$ cat config.mk
export PLATFORM = ihp-sg13g2
export DESIGN_NAME = pwm_timebase
export DESIGN_NICKNAME = d
export VERILOG_FILES = /design/src/rtl/pwm_timebase.sv
export SDC_FILE = /design/constraint.sdc
export NUM_CORES = 1
export LEC_CHECK = 0
export ABC_AREA = 1
export BUFFER_PORTS_ARGS = -buffer_cell sg13g2_buf_1
export CAP_MARGIN = 40
export CORE_ASPECT_RATIO = 0.75
export CORE_MARGIN = 20
export CORE_UTILIZATION = 55
export CTS_CLUSTER_DIAMETER = 30
export DETAILED_ROUTE_END_ITERATION = 16
export HOLD_SLACK_MARGIN = 0.15
export PLACE_DENSITY = 0.76
export SYNTH_ARGS = -nofsm -noshare
export SYNTH_HDL_FRONTEND = slang
export SYNTH_SLANG_ARGS = --single-unit
$ cat constraint.sdc
create_clock -name clock -period 2.4 [get_ports clock]
set_input_delay 0.24 -clock clock [delete_from_list [all_inputs] [get_ports clock]]
set_output_delay 0.24 -clock clock [all_outputs]
set_load 0.01 [all_outputs]
$ cat src/rtl/pwm_timebase.sv
// pwm_timebase: period/on-time counters, start sequencer and comparator synchroniser for the peak-current PWM FSM
// Build option PWM_TB_LEB_EN: leading-edge blanking of the comparator for the first BLANK on-time clocks
module pwm_timebase #(
`ifdef PWM_TB_LEB_EN
  parameter int BLANK = 8,
`endif
  parameter int WIDTH = 16,
  parameter int IDLE_MIN = 2
) (
  input  logic             clock,
  input  logic             reset,
  input  logic             enable,
  input  logic             reset_contador,
  input  logic             pwm,
  input  logic             cmp_raw,
  input  logic [WIDTH-1:0] period,
  input  logic [WIDTH-1:0] max_on,
  output logic             comp_frecuencia,
  output logic             comp_corriente,
  output logic             reset_contador_in,
  output logic [WIDTH-1:0] count
);
  localparam logic [WIDTH-1:0] ONES = '1;
  localparam logic [WIDTH-1:0] IDLE_LAST = WIDTH'(IDLE_MIN - 1);
  typedef enum logic [1:0] {S_IDLE, S_ARMED, S_RUN} state_t;
  state_t state_q;
  logic [WIDTH-1:0] count_q, count_d, on_cnt_q, on_cnt_d, idle_cnt_q;
  logic comp_f_q, comp_f_d, comp_c_q, comp_c_d, rc_in_q, sync1_q, cmp_s_q, cmp_term;
  always_comb begin
    count_d = reset_contador ? '0 : (count_q == ONES ? count_q : count_q + 1'b1);
    on_cnt_d = !pwm ? '0 : (on_cnt_q == ONES ? on_cnt_q : on_cnt_q + 1'b1);
    // compares are done one bit wider so count+1 cannot wrap at all-ones
    comp_f_d = !reset_contador && (({1'b0, count_q} + 1'b1) >= {1'b0, period});
`ifdef PWM_TB_LEB_EN
    cmp_term = cmp_s_q && (on_cnt_q >= WIDTH'(BLANK));
`else
    cmp_term = cmp_s_q;
`endif
    comp_c_d = pwm && (cmp_term || (({1'b0, on_cnt_q} + 1'b1) >= {1'b0, max_on}));
  end
  always_ff @(posedge clock) begin
    if (reset) begin
      count_q  <= '0;
      on_cnt_q <= '0;
      comp_f_q <= 1'b0;
      comp_c_q <= 1'b0;
      sync1_q  <= 1'b0;
      cmp_s_q  <= 1'b0;
    end else begin
      count_q  <= count_d;
      on_cnt_q <= on_cnt_d;
      comp_f_q <= comp_f_d;
      comp_c_q <= comp_c_d;
      sync1_q  <= cmp_raw;
      cmp_s_q  <= sync1_q;
    end
  end
  // idle_cnt restarts whenever the sequencer leaves the armed/run states so re-arming always waits IDLE_MIN clocks
  always_ff @(posedge clock) begin
    if (reset) begin
      state_q    <= S_IDLE;
      idle_cnt_q <= '0;
      rc_in_q    <= 1'b0;
    end else begin
      case (state_q)
        S_IDLE: begin
          if (!reset_contador) begin
            state_q    <= S_RUN;
            idle_cnt_q <= '0;
          end else begin
            if (idle_cnt_q != ONES) idle_cnt_q <= idle_cnt_q + 1'b1;
            if (enable && idle_cnt_q >= IDLE_LAST) begin
              state_q <= S_ARMED;
              rc_in_q <= 1'b1;
            end
          end
        end
        S_ARMED: begin
          if (!reset_contador) begin
            state_q    <= S_RUN;
            rc_in_q    <= 1'b0;
            idle_cnt_q <= '0;
          end else if (!enable) begin
            state_q    <= S_IDLE;
            rc_in_q    <= 1'b0;
            idle_cnt_q <= '0;
          end
        end
        S_RUN: begin
          rc_in_q    <= 1'b0;
          idle_cnt_q <= '0;
          if (reset_contador) state_q <= S_IDLE;
        end
        default: begin
          state_q    <= S_IDLE;
          rc_in_q    <= 1'b0;
          idle_cnt_q <= '0;
        end
      endcase
    end
  end
  assign comp_frecuencia   = comp_f_q;
  assign comp_corriente    = comp_c_q;
  assign reset_contador_in = rc_in_q;
  assign count             = count_q;
endmodule

==> qor.yml <==
outcome: "finished, final reports clean"
track_usage_pct: 6.90
slew_headroom_pct: 91.1
cts_hold_buf: 1
crit_required_ns: 2.51
final_hold_viol_count: 0
layout_commonest_cell: "buf_1"
ctsResizeCount: 0
dpl.hpwl_um: 8250
gp_congestion: 0.538
grt_pass1_vias: 2947
n_tap_cell: 0
syn_avg_cell_area_um2: 14.3
grt_overflow: 0
finalSetupTns_ns: 0
maxSlewViolCount: 0
ant_nets: 0
internal_power_mw: 1.41
area_delta_synth_final_pct: 16.5
synth_seq_cells: 55
final_nets: 576
tightest_slew_ns: 0.222
grt_max_degree: 9
synth_comb_area_leader: "simple AND/OR/NAND/NOR gates"
post-route-drc-count: 0
cts_setup_buffers: 0
period_minus_slack_ns: 2.09
synthMuxAreaShare_pct: 0
coreArea_um2: 9860
clock_skew_ns: 0.00314
worst-path-max-fanout: 7
cts_tree: "built"
yosys_warnings: 1
r2r_cells: 15
startpoint_type: "flop"
power_frac_seq_pct: 75.2
yosys.area_share.simple_pct: 28.5
synth-seq-area-share_pct: 46.1
synth_compound_area_share_pct: 14.6
crit_type: "reg2reg"
switching_power_mw: 0.249
die_area_um2: 20600
drv_fanout: 0
rsz0062_at_grt: "false"
die_h_um: 129
cts_root_buf: "buf_4"
grt_pass1_wl_um: 16500
period_share_pct: 87.3
rrSetupSlack_ns: 0.31
insertion_delay_ns: 0.24
cp.arrival_ns: 2.20
finalSetupViolations: 0
hold_path_depth: 4
power_density_nw_per_um2: 244
antenna_found_initial: 0
reg2reg_to: "count[1]$_SDFFE_PP0N_"
syn_area_um2: 5840
p_clk_share_pct: 20.1
start_util_pct: 59.3
clock_sinks: 55
ir_drop_mv: 2.66
cts.clk_slew.worst_paths_ns: 0.05
reg2reg_from: "count[0]$_SDFFE_PP0N_"
cp-end-kind: "flop"
share_comb_of_total_power_pct: 4.7
ios: 57
drtIter0Drc: 105
vias: 2809
drt-total-wl_um: 10000
synth_xor_area_share_pct: 4.22
io_buffers: 56
sw_frac_of_total_pct: 15.0
hold_path_class: "in2reg"
rows: 22
leakagePower_nw: 211
ys_types: 28
fmax_ghz: 0.477
holdPathEnd: "state_q[1]$_SDFFE_PP0P_"
routed_via_density: 5.23
fin_hold_ws_ns: 0.234
drive_above_1_share_pct: 10.1
drtPass1Iterations: 4
cts.path.max_buffers: 2
routedWlPerCell_um: 18.6
insertedDiodeCount: 0
final_cell_mix: "70 x buf_1, 68 x nand2_1, 55 x dfrbpq_1, 55 x tiehi"
die_width_um: 159
maxCapViolations: 0
cts_buffers: 9
htreeDepth: 3
syn_inst: 409
hp-start: "reset_contador"
-- logic make-up (layout without fill, tap and decap cells) --
family | Yosys count | count (layout)
AO/OA/AOI/OAI | 83 | 83
other | 1 | 55
AND/OR/NAND/NOR | 196 | 196
flip-flops | 55 | 55
buffers and inverters | 57 | 131
XOR/XNOR | 17 | 17
-- sequential cells by signal (all words and copies together), names as in the netlist --
| signal | cells |
|---|---|
| on_cnt_q | 16 |
| state_q | 2 |
| reset_contador_in | 1 |
| comp_frecuencia | 1 |
| idle_cnt_q | 16 |
| count | 16 |
| comp_corriente | 1 |
| cmp_s_q | 1 |
| sync1_q | 1 |
-- Yosys cell counts --
cell type  instances  share of area (%)
nor2_1            47                5.8
inv_1             46                4.3
xnor2_1            8                2.0
nand2_1           68                8.4
nand2b_2           2               0.50
nand4_1            6                1.1
nor3_1             6               0.93
and3_1             2               0.43
nand3b_1           5                1.1
dfrbpq_1          55                 46
nand3_1           15                2.3
nor2b_1            4               0.62
tiehi              1               0.12
buf_8              2               0.81
inv_4              1               0.19
a22oi_1           12                2.2
nor4_1             3               0.56
inv_2              3               0.37
or2_1              2               0.31
buf_4              1               0.25
nor2_2            12                2.2
a21oi_1           46                7.1
o21ai_1           10                1.6
buf_1              4               0.50
nand2b_1          12                1.9
nand2_2           12                2.2
xor2_1             9                2.2
a21oi_2           15                3.7
-- critical path, stage by stage (launching register included) --
cell      delay (ns)
dfrbpq_1        0.26
nand2_2         0.08
nor2_2          0.07
nand3_1         0.15
nor2_1          0.14
nand3_1         0.15
nor2_2          0.10
nand3_1         0.12
nand2b_2        0.16
nand3b_1        0.20
nor2_1          0.12
inv_1           0.06
nor2_2          0.08
inv_4           0.05
buf_1           0.13
a21oi_1         0.09
-- power by group through the flow --
| stage | registers (mW) | clock network (mW) | logic [mW] |
|---|---|---|---|
| 5_1_grt | 1.25 | 0.373 | 0.0898 |
| 4_1_cts | 1.25 | 0.342 | 0.0770 |
| 6_report | 1.25 | 0.334 | 0.0783 |
| 3_5_place_dp | 1.27 | 0 | 0.0757 |
| 3_3_place_gp | 1.27 | 0 | 0.0743 |
| 2_1_floorplan | 1.27 | 0 | 0.0453 |
-- layout make-up --
cell class / count / area [um2]
clock buffers: 9 / 131
clock inverters: 1 / 5.44
fillers: 534 / 3050
inverters: 50 / 283
multi-input cells: 296 / 2770
flip-flops and latches: 55 / 2690
tie cells: 55 / 399
repair buffers: 71 / 524
-- how the worst max path moves through the flow --
stage,from,endpoint
2_1_floorplan,on_cnt_q[0]$_SDFFE_PP0N_,comp_corriente$_SDFF_PP0_
3_3_place_gp,count[0]$_SDFFE_PP0N_,count[1]$_SDFFE_PP0N_
3_5_place_dp,count[0]$_SDFFE_PP0N_,count[3]$_SDFFE_PP0N_
4_1_cts,count[0]$_SDFFE_PP0N_,count[1]$_SDFFE_PP0N_
5_1_grt,count[0]$_SDFFE_PP0N_,count[3]$_SDFFE_PP0N_
6_report,count[0]$_SDFFE_PP0N_,count[1]$_SDFFE_PP0N_
-- metal layers --
layer / share of wire [%] / wire [um] / GRT usage [%]
Metal5: 0 / 0 / 0
Metal4: 1.2 / 119 / 0.0233
Metal3: 46 / 4650 / 11.6
Metal2: 52 / 5240 / 16.7
-- stage by stage --
stage	setup slack, ns	cells	instance area (um2)	utilization [%]	power [mW]
after floorplan	0.650	463	6240	-	1.31
after global placement	0.427	526	6650	67.5	1.34
after detailed placement	0.353	526	6650	67.5	1.34
after CTS	0.323	537	6810	69.0	1.67
after global routing	0.0673	537	6810	69.0	1.71
final	0.305	537	6810	69.0	1.66
(Power assumes the default switching activity.)
